**src/rtl/hazard_stall_ctrl_pkg.sv**
```systemverilog
// Shared pipeline constants and hazard-controller state encoding.
package hazard_stall_ctrl_pkg;

  // MIPS-style opcodes
  localparam logic [5:0] OP_RTYPE = 6'h00;
  localparam logic [5:0] OP_BEQ   = 6'h04;
  localparam logic [5:0] OP_BNE   = 6'h05;
  localparam logic [5:0] OP_SW    = 6'h2B;
  localparam logic [5:0] OP_LW    = 6'h23;

  // Instruction field slices
  localparam int unsigned OP_HI = 31;
  localparam int unsigned OP_LO = 26;
  localparam int unsigned RS_HI = 25;
  localparam int unsigned RS_LO = 21;
  localparam int unsigned RT_HI = 20;
  localparam int unsigned RT_LO = 16;

  localparam int unsigned FC_W   = 3;
  localparam int unsigned WAIT_W = 16;

  typedef enum logic [1:0] {
    ST_RUN      = 2'd0,
    ST_FLUSH    = 2'd1,
    ST_MEM_WAIT = 2'd2
  } state_t;

endpackage

```
**src/rtl/hazard_stall_ctrl_if.sv**
```systemverilog
// Pipeline <-> hazard controller signal bundle.
interface hazard_stall_ctrl_if #(
  parameter int unsigned CNT_W = 16
);
  logic [31:0]      if_id_instruction;
  logic [31:0]      id_ex_instruction;
  logic             id_ex_MemRead;
  logic             ex_mem_branch_taken;
  logic             dmem_req;
  logic             dmem_ready;
  logic             stall;
  logic             pc_write;
  logic             if_id_write;
  logic             if_id_flush;
  logic             pipe_hold;
  logic [CNT_W-1:0] stall_count;
  logic [CNT_W-1:0] flush_count;
  logic             mem_err;

  // Pipeline side
  modport master (
    output if_id_instruction, id_ex_instruction, id_ex_MemRead,
           ex_mem_branch_taken, dmem_req, dmem_ready,
    input  stall, pc_write, if_id_write, if_id_flush, pipe_hold,
           stall_count, flush_count, mem_err
  );

  // Controller side
  modport slave (
    input  if_id_instruction, id_ex_instruction, id_ex_MemRead,
           ex_mem_branch_taken, dmem_req, dmem_ready,
    output stall, pc_write, if_id_write, if_id_flush, pipe_hold,
           stall_count, flush_count, mem_err
  );
endinterface

```
**src/rtl/hazard_stall_ctrl_sat_counter.sv**
```systemverilog
// Saturating up-counter with synchronous clear, updated on the falling edge.
module sat_counter #(
  parameter int unsigned W = 16
) (
  input  logic         clk,
  input  logic         rst_n,
  input  logic         inc,
  input  logic         clr,
  output logic [W-1:0] q
);

  // Count up, hold at all-ones
  always_ff @(negedge clk or negedge rst_n) begin
    if (!rst_n)               q <= '0;
    else if (clr)             q <= '0;
    else if (inc && q != '1)  q <= q + W'(1);
  end

endmodule

```
**src/rtl/hazard_stall_ctrl.sv**
```systemverilog
// Load-use / branch-flush / memory-wait hazard controller.
module hazard_stall_ctrl
  import hazard_stall_ctrl_pkg::*;
#(
  parameter int unsigned FLUSH_LEN   = 3,
  parameter int unsigned MEM_TIMEOUT = 255,
  parameter int unsigned CNT_W       = 16
) (
  input logic              clk,
  input logic              rst_n,
  hazard_stall_ctrl_if.slave bus
);

  localparam logic [FC_W-1:0]   FLUSH_RELOAD = FC_W'(FLUSH_LEN - 1);
  localparam logic [WAIT_W-1:0] WAIT_MAX     = WAIT_W'(MEM_TIMEOUT);

  state_t            state, state_nxt;
  logic [FC_W-1:0]   flush_cnt, flush_cnt_nxt;
  logic [WAIT_W-1:0] wait_cnt;
  logic [CNT_W-1:0]  stall_q, flush_q;
  logic              mem_err_q, err_set;
  logic              stall_inc, flush_inc, wait_inc, wait_clr;
  logic              stall_c, pc_write_c, if_id_write_c, if_id_flush_c, pipe_hold_c;
  logic              mem_block, uses_rt, lu_hazard;
  logic [5:0]        id_op;
  logic [4:0]        id_rs, id_rt, ex_rt;

  // Decode fields and detect a load-use dependency
  always_comb begin
    id_op     = bus.if_id_instruction[OP_HI:OP_LO];
    id_rs     = bus.if_id_instruction[RS_HI:RS_LO];
    id_rt     = bus.if_id_instruction[RT_HI:RT_LO];
    ex_rt     = bus.id_ex_instruction[RT_HI:RT_LO];
    uses_rt   = (id_op == OP_RTYPE) || (id_op == OP_BEQ) ||
                (id_op == OP_BNE)   || (id_op == OP_SW);
    lu_hazard = bus.id_ex_MemRead && (ex_rt != 5'd0) &&
                ((ex_rt == id_rs) || (uses_rt && (ex_rt == id_rt)));
    mem_block = bus.dmem_req && !bus.dmem_ready;
  end

  // Next-state and combinational outputs; priority mem wait > flush > load-use
  always_comb begin
    state_nxt     = state;
    flush_cnt_nxt = flush_cnt;
    stall_inc     = 1'b0;
    flush_inc     = 1'b0;
    wait_inc      = 1'b0;
    wait_clr      = 1'b0;
    stall_c       = 1'b0;
    pc_write_c    = 1'b0;
    if_id_write_c = 1'b0;
    if_id_flush_c = 1'b0;
    pipe_hold_c   = 1'b0;
    err_set       = 1'b0;
    case (state)
      ST_RUN, ST_FLUSH: begin
        if (mem_block) begin
          pipe_hold_c = 1'b1;
          wait_inc    = 1'b1;
          state_nxt   = ST_MEM_WAIT;
        end else if (bus.ex_mem_branch_taken) begin
          if_id_flush_c = 1'b1;
          stall_c       = 1'b1;
          pc_write_c    = 1'b1;
          if_id_write_c = 1'b1;
          flush_inc     = 1'b1;
          flush_cnt_nxt = FLUSH_RELOAD;
          state_nxt     = (FLUSH_RELOAD != '0) ? ST_FLUSH : ST_RUN;
        end else if (state == ST_FLUSH) begin
          if_id_flush_c = 1'b1;
          stall_c       = 1'b1;
          pc_write_c    = 1'b1;
          if_id_write_c = 1'b1;
          flush_cnt_nxt = flush_cnt - FC_W'(1);
          if (flush_cnt == FC_W'(1)) state_nxt = ST_RUN;
        end else if (lu_hazard) begin
          stall_c   = 1'b1;
          stall_inc = 1'b1;
        end else begin
          pc_write_c    = 1'b1;
          if_id_write_c = 1'b1;
        end
      end
      ST_MEM_WAIT: begin
        pipe_hold_c = 1'b1;
        err_set     = (wait_cnt >= WAIT_MAX);
        if (bus.dmem_ready) begin
          wait_clr  = 1'b1;
          state_nxt = (flush_cnt != '0) ? ST_FLUSH : ST_RUN;
        end else begin
          wait_inc = (wait_cnt < WAIT_MAX);
        end
      end
      default: state_nxt = ST_RUN;
    endcase
    // Hold the pipe in a safe bubble while reset is asserted
    if (!rst_n) begin
      stall_c       = 1'b1;
      pc_write_c    = 1'b0;
      if_id_write_c = 1'b0;
      if_id_flush_c = 1'b1;
      pipe_hold_c   = 1'b0;
    end
  end

  // State, flush countdown and sticky timeout flag
  always_ff @(negedge clk or negedge rst_n) begin
    if (!rst_n) begin
      state     <= ST_RUN;
      flush_cnt <= '0;
      mem_err_q <= 1'b0;
    end else begin
      state     <= state_nxt;
      flush_cnt <= flush_cnt_nxt;
      if (err_set) mem_err_q <= 1'b1;
    end
  end

  sat_counter #(.W(CNT_W)) u_stall_cnt (
    .clk(clk), .rst_n(rst_n), .inc(stall_inc), .clr(1'b0), .q(stall_q)
  );

  sat_counter #(.W(CNT_W)) u_flush_cnt (
    .clk(clk), .rst_n(rst_n), .inc(flush_inc), .clr(1'b0), .q(flush_q)
  );

  sat_counter #(.W(WAIT_W)) u_wait_cnt (
    .clk(clk), .rst_n(rst_n), .inc(wait_inc), .clr(wait_clr), .q(wait_cnt)
  );

  assign bus.stall       = stall_c;
  assign bus.pc_write    = pc_write_c;
  assign bus.if_id_write = if_id_write_c;
  assign bus.if_id_flush = if_id_flush_c;
  assign bus.pipe_hold   = pipe_hold_c;
  assign bus.stall_count = stall_q;
  assign bus.flush_count = flush_q;
  assign bus.mem_err     = mem_err_q;

endmodule

```
**src/flat_wrapper.sv**
```systemverilog
// flat-port wrapper written by rule: the top's interface ports become plain ports
module hazard_stall_ctrl_flat import hazard_stall_ctrl_pkg::*;
#(
  parameter int unsigned FLUSH_LEN   = 3,
  parameter int unsigned MEM_TIMEOUT = 255,
  parameter int unsigned CNT_W       = 16
)
  (clk, rst_n, bus_if_id_instruction, bus_id_ex_instruction, bus_id_ex_MemRead, bus_ex_mem_branch_taken, bus_dmem_req, bus_dmem_ready, bus_stall, bus_pc_write, bus_if_id_write, bus_if_id_flush, bus_pipe_hold, bus_stall_count, bus_flush_count, bus_mem_err);
  hazard_stall_ctrl_if #(.CNT_W(CNT_W)) bus_i ();
  input logic clk;
  input logic rst_n;
  input wire logic [$bits(bus_i.if_id_instruction)-1:0] bus_if_id_instruction;
  input wire logic [$bits(bus_i.id_ex_instruction)-1:0] bus_id_ex_instruction;
  input wire logic [$bits(bus_i.id_ex_MemRead)-1:0] bus_id_ex_MemRead;
  input wire logic [$bits(bus_i.ex_mem_branch_taken)-1:0] bus_ex_mem_branch_taken;
  input wire logic [$bits(bus_i.dmem_req)-1:0] bus_dmem_req;
  input wire logic [$bits(bus_i.dmem_ready)-1:0] bus_dmem_ready;
  output wire logic [$bits(bus_i.stall)-1:0] bus_stall;
  output wire logic [$bits(bus_i.pc_write)-1:0] bus_pc_write;
  output wire logic [$bits(bus_i.if_id_write)-1:0] bus_if_id_write;
  output wire logic [$bits(bus_i.if_id_flush)-1:0] bus_if_id_flush;
  output wire logic [$bits(bus_i.pipe_hold)-1:0] bus_pipe_hold;
  output wire logic [$bits(bus_i.stall_count)-1:0] bus_stall_count;
  output wire logic [$bits(bus_i.flush_count)-1:0] bus_flush_count;
  output wire logic [$bits(bus_i.mem_err)-1:0] bus_mem_err;
  assign bus_i.if_id_instruction = bus_if_id_instruction;
  assign bus_i.id_ex_instruction = bus_id_ex_instruction;
  assign bus_i.id_ex_MemRead = bus_id_ex_MemRead;
  assign bus_i.ex_mem_branch_taken = bus_ex_mem_branch_taken;
  assign bus_i.dmem_req = bus_dmem_req;
  assign bus_i.dmem_ready = bus_dmem_ready;
  assign bus_stall = bus_i.stall;
  assign bus_pc_write = bus_i.pc_write;
  assign bus_if_id_write = bus_i.if_id_write;
  assign bus_if_id_flush = bus_i.if_id_flush;
  assign bus_pipe_hold = bus_i.pipe_hold;
  assign bus_stall_count = bus_i.stall_count;
  assign bus_flush_count = bus_i.flush_count;
  assign bus_mem_err = bus_i.mem_err;
  hazard_stall_ctrl #(.FLUSH_LEN(FLUSH_LEN), .MEM_TIMEOUT(MEM_TIMEOUT), .CNT_W(CNT_W)) u_core (.clk(clk), .rst_n(rst_n), .bus(bus_i));
endmodule
```
**config.mk**
```make
export PLATFORM = ihp-sg13g2
export DESIGN_NAME = hazard_stall_ctrl_flat
export DESIGN_NICKNAME = d
export VERILOG_FILES = /design/src/rtl/hazard_stall_ctrl_pkg.sv /design/src/rtl/hazard_stall_ctrl_if.sv /design/src/rtl/hazard_stall_ctrl_sat_counter.sv /design/src/rtl/hazard_stall_ctrl.sv /design/src/flat_wrapper.sv
export SDC_FILE = /design/constraint.sdc
export NUM_CORES = 1
export LEC_CHECK = 0
export ABC_AREA = 1
export CORE_MARGIN = 20
export CORE_UTILIZATION = 50
export CTS_CLUSTER_SIZE = 7
export DETAILED_ROUTE_END_ITERATION = 16
export DONT_BUFFER_PORTS = 1
export GPL_TIMING_DRIVEN = 0
export PLACE_DENSITY = 0.67
export SYNTH_ARGS = -nofsm -noshare
export SYNTH_HDL_FRONTEND = slang
export SYNTH_SLANG_ARGS = --single-unit
```
**constraint.sdc**
```tcl
create_clock -name clk -period 3.1 [get_ports clk]
set_clock_uncertainty 0.15 [all_clocks]
set_input_delay 0.155 -clock clk [delete_from_list [all_inputs] [get_ports clk]]
set_output_delay 0.155 -clock clk [all_outputs]
set_load 0.01 [all_outputs]
```
=== After elaboration in Yosys (flattened, before gate mapping) ===
Index checks and enable logic that the tools add are counted.

* Word-level logic and storage cells: 91
* Flip-flop bits (word level): 54
* Input bits: 70
* Output and inout bits: 38

* Bitwise gates (word level): 1
* Add/subtract/negate cells: 4
* Magnitude comparators: 2
* Reduce and logical (&&, ||, !) cells: 21
* Mux-type cells: 43
* Eq/ne operators: 14

{| class="wikitable"
|+ Operator list
! cell !! count
|-
| adder 16 x 1 -> 16 bit (second input constant) || 3
|-
| inequality test 16 bit (second input constant) || 3
|-
| two-way mux 16 bit || 2
|-
| two-way mux 1 bit || 31
|-
| >= comparator 16 x 8 -> 1 bit (second input constant) || 1
|-
| less-than comparator 16 x 8 -> 1 bit (second input constant) || 1
|-
| equality test 6 x 3 -> 1 bit (second input constant) || 2
|-
| equality test 5 bit || 2
|-
| two-way mux 2 bit || 5
|-
| inequality test 4 x 2 -> 1 bit (second input constant) || 2
|-
| logical AND 1 bit || 7
|-
| equality test 6 bit (second input constant) || 1
|-
| logical NOT 6 bit || 1
|-
| two-way mux 3 bit || 2
|-
| AND reduction 3 bit || 2
|-
| nonzero test 5 bit || 1
|-
| logical OR 1 bit || 4
|-
| one-hot mux 1 bit (2 select lines) || 2
|-
| one-hot mux 2 bit (2 select lines) || 1
|-
| nonzero test 2 bit || 2
|-
| equality test 3 x 1 -> 1 bit (second input constant) || 1
|-
| nonzero test 3 bit || 1
|-
| subtractor 3 x 1 -> 3 bit (second input constant) || 1
|-
| equality test 2 x 1 -> 1 bit (second input constant) || 1
|-
| other kinds (6) || 6
|}

=== Depth between registers and ports, before layout ===
Gate-level depths: netlist of the first run.

* Depth in word-level cells: 13
* Mapped depth: 17
* Mapped depth without buffers: 17

=== Modules after synthesis ===
Synthesis of the first run repeated with hierarchy kept, for this count alone.

* Cell total of the unflattened synthesis: 491
* Area total of the unflattened synthesis: 6277.8 µm²

{| class="wikitable"
|+ By module, submodules not included
! module !! seq. area each (µm²) !! area an instance (µm²) !! times used !! cells each
|-
| sat_counter || 783.8 || 1689.2 || 3 || 128
|-
| hazard_stall_ctrl || 293.9 || 1210.2 || 1 || 107
|}

==> results.md, run 1 <==
* Syn_nets at 472
* Seq/Total Area, Yosys at 0.4546
* RSZ-0062 raised after global routing: false
* Final std cells w/o fill at 480
* Slew headroom at 0.9068
* Ratio of cells with drive above 1 in the final layout at 0.09375
* Port-buffer cells at 0
* Initial DRC Count at 132
* Worst EP required at 1.50 ns
* Root Driver: buf_4
* Leakage at 307.6 nW
* Slowest CP cell: buf_1
* Max stage delay on crit path at about 0.14 ns
* Die area at around 22000 um^2
* Register bit total from synthesis at between 50 and 60
* Filler Cell Count at between 600 and 700
* Row cnt at 27
* Final setup viols at 0
* Synthesis-to-layout area growth at 9.573%
* Clock Latency Late Sink at 0.24 ns
* Max-fanout violation count at 0
* Max cap viols at 0
* Clock sink total at 54
* RePlAce Congestion at around 0.61
* Worst vdd ir at 4.688 mV
* WL per Instance at around 22 um
* # nets final at 550
* First-pass iteration count of the detailed router at 4
* Hold-fix buffer count after cts at 0
* Critical path, cell by cell: xor2_1, nor3_1, nand4_1, nand2_1, nand3_1, nor2_2, buf_8, nand2_2, buf_8, buf_1, nand2_1, nand2_1
* Taps Inserted at 0
* All-Layer GR Usage at 0.06742
* CTS Buffer Depth at 2
* Initial antenna violation count at 0
* Ant diodes at 0
* H-tree levels at 3
* Synthesis Warnings at 1
* Power Density at 265.7 nW/um^2
* Wirelength, routed at 10350 um
* Status: finished clean
* Critical Path End Type: register
* Worst slew pin tran at 0.2336 ns
* DR top layer: Metal4
* HP Class: reg2reg
* Cell count after synthesis at between 400 and 500
* Fin. max-slew vios at 0
* DP Area at just under 6000 um^2
* Clk pin slew, worst setup/hold paths at approximately 0.03 ns
* Final Hold Violating Endpoints at 0
* Type of origin of the critical path: input port
* First-pass GRT wire length at around 17000 um
* Vias in the first global route at 2741
* DRC at 0
* Mean post-synth cell area at ~14 um^2
* Routed Antenna Nets at 0
* Critical path type: in2reg
* Dpl cells at 412
* Final HPWL DP at ~7700 um
* WL Metal4 at 278 um
* Mapped cell area at ~5800 um^2
* WL Metal3 at between 4000 and 5000 um
* Die Wd at 147.9 um
* Crit-path max FO at 8
* Initial Util at 0.5303
* Vias at 2785
* Inserted Clock Buffers at 9
* Top cell by count, worst path: nand2_1
* Core ar. at around 11000 um^2
* Grt total ovfl at 0
* # IOs at 108
* Vias/cell at slightly below 6
* TritonCTS clock tree: built
* Wl on Metal2 at around 5200 um
* Fin area at about 6400 um^2
* Die H at 147.9 um
* Post-synth cell types at 27
* Worst Path Arrival at approximately 1.3 ns
* Tot Pwr at between 0.0015 and 0.002 W
* Largest net degree at the start of global routing at a little under 60
-- final cells by class --
class / instances / area, um^2 / share of cell area
flip-flops and latches: 54 / 2645 / 0.4149
plain buffers: 11 / 145.2 / 0.02277
clock inverters: 56 / 304.8 / 0.04781
inverters: 40 / 221.4 / 0.03472
clock buffers: 9 / 130.6 / 0.02049
repair buffers: 14 / 117.9 / 0.01850
multi-input cells: 296 / 2811 / 0.4408
-- metal layers --
metal,GRT usage,up-vias
Metal4,0.0006413,0
Metal1,-,1509
Metal5,0,-
Metal2,0.1618,1221
Metal3,0.1130,55
-- metrics by stage --
step | hold slack [ns] | setup slack [ns] | utilization | TNS, ns
after floorplan | 0.1288 | 0.1348 | - | 0
after global placement | 0.1435 | -0.1774 | 0.5303 | -1.790
after detailed placement | 0.1462 | -0.2994 | 0.5369 | -3.104
after CTS | 0.1542 | 0.09278 | 0.5764 | 0
after global routing | 0.1874 | 0.04065 | 0.5810 | 0
final | 0.1525 | 0.1869 | 0.5810 | 0
-- layout by cell type (no fill, tap or decap), drive strengths merged, types with 10 or more instances in the layout --
master / synthesis / layout
nand4: 11 / 11
inv: 41 / 96
nand2: 95 / 95
nor3: 11 / 11
nand2b: 10 / 10
nor2: 27 / 27
xnor2: 21 / 21
dfrbpq: 54 / 54
a21oi: 12 / 12
buf: 11 / 34
xor2: 14 / 14
nand3: 71 / 71
-- synth_stat cells --
cell type  instances  area, um^2
a21o_1             1       12.70
a21oi_1           12       108.9
a22oi_1            1       10.85
and3_1             1       12.70
buf_1              5       36.29
buf_2              1       9.072
buf_4              2       29.03
buf_8              3       70.76
dfrbpq_1          54        2645
inv_1             39       212.3
inv_2              2       14.52
nand2_1           82       595.1
nand2_2           13       141.5
nand2b_1          10       90.72
nand3_1           71       644.1
nand3b_1           1       12.70
nand4_1           11       119.8
nor2_1            23       166.9
nor2_2             4       43.55
nor2b_1            6       54.43
nor2b_2            3       38.10
nor3_1             6       54.43
nor3_2             5       81.65
nor4_1             3       32.66
o21ai_1            8       72.58
xnor2_1           21       304.8
xor2_1            14       203.2
-- sequential cells by signal, summed over array words and instances (netlist names) --
register and cells:
u_core.u_flush_cnt.q 16, u_core.u_stall_cnt.q 16, u_core.u_wait_cnt.q 16, u_core.flush_cnt 3, u_core.state 2, u_core.bus.mem_err 1
-- final timing paths --
path                                                           from  slack [ns]  cells past startpoint                                  end
worst max-delay path                      bus_id_ex_instruction[20]        0.19                     12  u_core.u_stall_cnt.q[3]$_DFFE_NN0P_
worst min-delay path             u_core.u_wait_cnt.q[8]$_DFFE_NN0P_        0.15                      2   u_core.u_wait_cnt.q[8]$_DFFE_NN0P_
worst max register to register  u_core.u_flush_cnt.q[0]$_DFFE_NN0P_        0.72                     12  u_core.u_flush_cnt.q[2]$_DFFE_NN0P_
worst min register to register   u_core.u_wait_cnt.q[8]$_DFFE_NN0P_        0.15                      2   u_core.u_wait_cnt.q[8]$_DFFE_NN0P_
max in group asynchronous                                     rst_n        1.31                      0  u_core.u_stall_cnt.q[3]$_DFFE_NN0P_
min in group asynchronous                                     rst_n        1.43                      0  u_core.u_wait_cnt.q[12]$_DFFE_NN0P_
-- cells by family (layout without fill, tap and decap cells) --
kind of cell              Yosys count  count (layout)  synth area share
xor gates and xnor gates           35              35           0.08731
DFF                                54              54            0.4546
and+or+nand+nor                   239             239            0.3589
AOI/OAI and AO/OA                  22              22           0.03523
buffers and inverters              52             130           0.06392
-- worst max-delay path: cells and delay by family --
kind          cells  cell delay, ns
xor+xnor          1            0.09
buf+inv           3            0.33
simple gates      8            0.75
-- power by group --
part | switching, W | total [W] | internal (W)
combinational | 0.000100 | 0.000176 | 0.0000757
sequential | 0.0000634 | 0.00111 | 0.00105
clock | 0.000244 | 0.000408 | 0.000163
total | 0.000408 | 0.00169 | 0.00129
-- repair_timing --
item / 4_1_cts / 5_1_grt
resized for setup: 1 / 1
endpoints found under the hold margin: 0 / 0
setup endpoints to repair: 10 / 11
setup buffers: 0 / 4
pin swaps: 0 / 1
Power figures use the tool's default switching activity.
==> run 2, diff against run 1 <==
Settings changed: PLACE_DENSITY 0.67 to not set, PLACE_DENSITY_LB_ADDON set to 0.08.
==> results.md, run 2 (synthesized netlist as in run 1, its figures left out) <==
* Status: finished clean
* Grt total ovfl at 0 (unchanged)
* # nets final at 549 (-0.18%)
* Worst EP required at 1.51 ns (about the same)
* Die H at 147.9 um (unchanged)
* Wl on Metal2 at 5280 um (+1.5%)
* Commonest non-fill, non-tap cell in the layout: inv_1
* First-pass iteration count of the detailed router at 4 (unchanged)
* DRC at 0 (unchanged)
* Worst Path Arrival at 1.32 ns (about the same)
* All-Layer GR Usage at 0.06524 (-0.002172)
* Vias/cell at 5.605 (-3.4%)
* Row cnt at 27 (unchanged)
* Initial DRC Count at 117 (-11%)
* RR Endpoint: u_core.u_flush_cnt.q[0]$_DFFE_NN0P_
* Reg-to-reg startpoint: u_core.u_flush_cnt.q[0]$_DFFE_NN0P_
* Flop pwr share at 0.657 (+0.002)
* CTS Buffer Depth at 2 (unchanged)
* Routed Antenna Nets at 0 (unchanged)
* Crit path launch: bus_id_ex_instruction[20]
* First-pass GRT wire length at 16530 um (-2.7%)
* Ant diodes at 0 (unchanged)
* RePlAce Congestion at 0.5833 (-3.8%)
* Clk pin slew, worst setup/hold paths at 0.03 ns (about the same)
* Wirelength, routed at 10130 um (-2.1%)
* Critical Path End Type: register
* Biggest regs: u_core.u_flush_cnt.q (16), u_core.u_stall_cnt.q (16), u_core.u_wait_cnt.q (16)
* Final setup viols at 0 (unchanged)
* H-tree levels at 3 (unchanged)
* Crit-path max FO at 8 (unchanged)
* # IOs at 108 (unchanged)
* Clock Latency Late Sink at 0.23 ns (about the same)
* Power Density at 265.5 nW/um^2 (about the same)
* Final std cells w/o fill at 479 (-0.21%)
* Hold Path Depth at 2 (unchanged)
* Gate power share at 0.103 (about the same)
* Hold_sp: u_core.u_wait_cnt.q[8]$_DFFE_NN0P_
* Vias in the first global route at 2768 (+0.99%)
* Hold-fix buffer count after cts at 0 (unchanged)
* DP Area at 5891 um^2 (unchanged)
* Worst vdd ir at 2.344 mV (-50%)
* Slew headroom at 0.9020 (-0.004847)
* Leakage at 311.4 nW (+1.2%)
* Pre-CTS WS at -0.2924 ns (+0.006961 ns)
* Fin. max-slew vios at 0 (unchanged)
* Initial antenna violation count at 0 (unchanged)
* Cell-internal power at 0.001286 W (about the same)
* Final Hold Violating Endpoints at 0 (unchanged)
* Critical path type: in2reg
* Tot Pwr at 0.001690 W (-0.23%)
* Inserted Clock Buffers at 9 (unchanged)
* Max cap viols at 0 (unchanged)
* Initial Util at 0.5303 (unchanged)
* Ratio of cells with drive above 1 in the final layout at 0.09395 (+0.0001957)
* Synthesis-to-layout area growth at 9.417%
* Most frequent cells in the layout: 94 x inv_1, 82 x nand2_1, 71 x nand3_1
* HP Class: reg2reg
* Worst setup margin at 0.1871 ns (+0.0001510 ns)
* RSZ-0062 raised after global routing: false
* WL Metal3 at 4696 um (-3.5%)
* Switching Share at 0.2388 (-0.001856)
* WL per Instance at 21.15 um (-1.9%)
* Core ar. at 10970 um^2 (unchanged)
* Final HPWL DP at 7366 um (-4.6%)
* Root Driver: buf_4
* Hold Path Sink: u_core.u_wait_cnt.q[8]$_DFFE_NN0P_
* Worst slew pin tran at 0.2457 ns (+0.01215 ns)
* Port-buffer cells at 0 (unchanged)
* Largest net degree at the start of global routing at 58 (unchanged)
* Max-fanout violation count at 0 (unchanged)
* Reg-to-reg setup timing slack at 0.76 ns (+0.04 ns)
* Vias at 2685 (-3.6%)
* Taps Inserted at 0 (unchanged)
* Fin area at 6367 um^2 (-0.14%)
* TritonCTS clock tree: built
* Clock sink total at 54 (unchanged)
* Reg2reg path depth at 12 (unchanged)
* Clock Power Share at 0.241 (about the same)
* Type of origin of the critical path: input port
* Die area at 21870 um^2 (unchanged)
* WL Metal4 at 152 um (-45%)
* NetSw at 0.0004036 W (-1.0%)
* Dpl cells at 412 (unchanged)
* Die Wd at 147.9 um (unchanged)
run 2: cell types whose count changed in the layout (fill, tap and decap cells not counted):
cell     before  now
a21oi_1      11   12
buf_1        18   17
a21oi_2       1    0
nor2_2        5    6
nor2_1       22   21
run 2: area by class of cell:
type,count,area (um^2)
clock inverter,56,304.8
timing repair buffer,13,110.7
sequential,54,2645
buffer,11,145.2
clock buffer,9,130.6
multi-input combinational,296,2809
inverter,40,221.4
fill,611,4607
run 2: repair_timing:
item	CTS	global route
pin swaps	0	1
setup buffers	0	3
gates cloned	0	0
endpoints found under the setup margin	9	5
gates resized for setup	1	1
run 2: how the worst max path moves through the flow:
stage | cells after the start | end | slack [ns]
after CTS | 11 | u_core.u_stall_cnt.q[1]$_DFFE_NN0P_ | 0.1
final | 12 | u_core.u_stall_cnt.q[1]$_DFFE_NN0P_ | 0.19
after global routing | 9 | u_core.u_flush_cnt.q[0]$_DFFE_NN0P_ | 0.03
after detailed placement | 11 | u_core.u_stall_cnt.q[1]$_DFFE_NN0P_ | -0.29
after global placement | 9 | u_core.u_stall_cnt.q[2]$_DFFE_NN0P_ | -0.16
after floorplan | 9 | u_core.u_stall_cnt.q[10]$_DFFE_NN0P_ | 0.13
run 2: critical path, stage by stage:
cell and delay (ns):
xor2_1 0.09, nor3_1 0.14, nand4_1 0.14, nand2_1 0.07, nand3_1 0.11, nor2_2 0.09, buf_8 0.09, nand2_2 0.09
buf_8 0.10, buf_1 0.14, nand2_1 0.06, nand2_1 0.04
run 2: per-layer routing:
metal,GRT usage,up-vias,share of wire
Metal1,-,1502,-
Metal2,0.1556,1150,0.52
Metal3,0.1106,33,0.46
Metal4,0,0,0.015
Metal5,0,-,0
run 2: power by group through the flow:
| stage | Clock, W | Sequential, W | Combinational (W) |
|---|---|---|---|
| floorplan | 0.0000756 | 0.00110 | 0.000143 |
| global placement | 0.0000756 | 0.00112 | 0.000164 |
| detailed placement | 0.0000756 | 0.00112 | 0.000173 |
| CTS | 0.000413 | 0.00111 | 0.000173 |
| global route | 0.000480 | 0.00112 | 0.000198 |
| finish | 0.000407 | 0.00111 | 0.000174 |
run 2: stage by stage:
step | utilization | hold slack (ns) | setup TNS, ns
after floorplan | - | 0.1288 | 0
after global placement | 0.5303 | 0.1465 | -1.598
after detailed placement | 0.5369 | 0.1505 | -2.956
after CTS | 0.5764 | 0.1625 | 0
after global routing | 0.5802 | 0.1754 | 0
final | 0.5802 | 0.1588 | 0
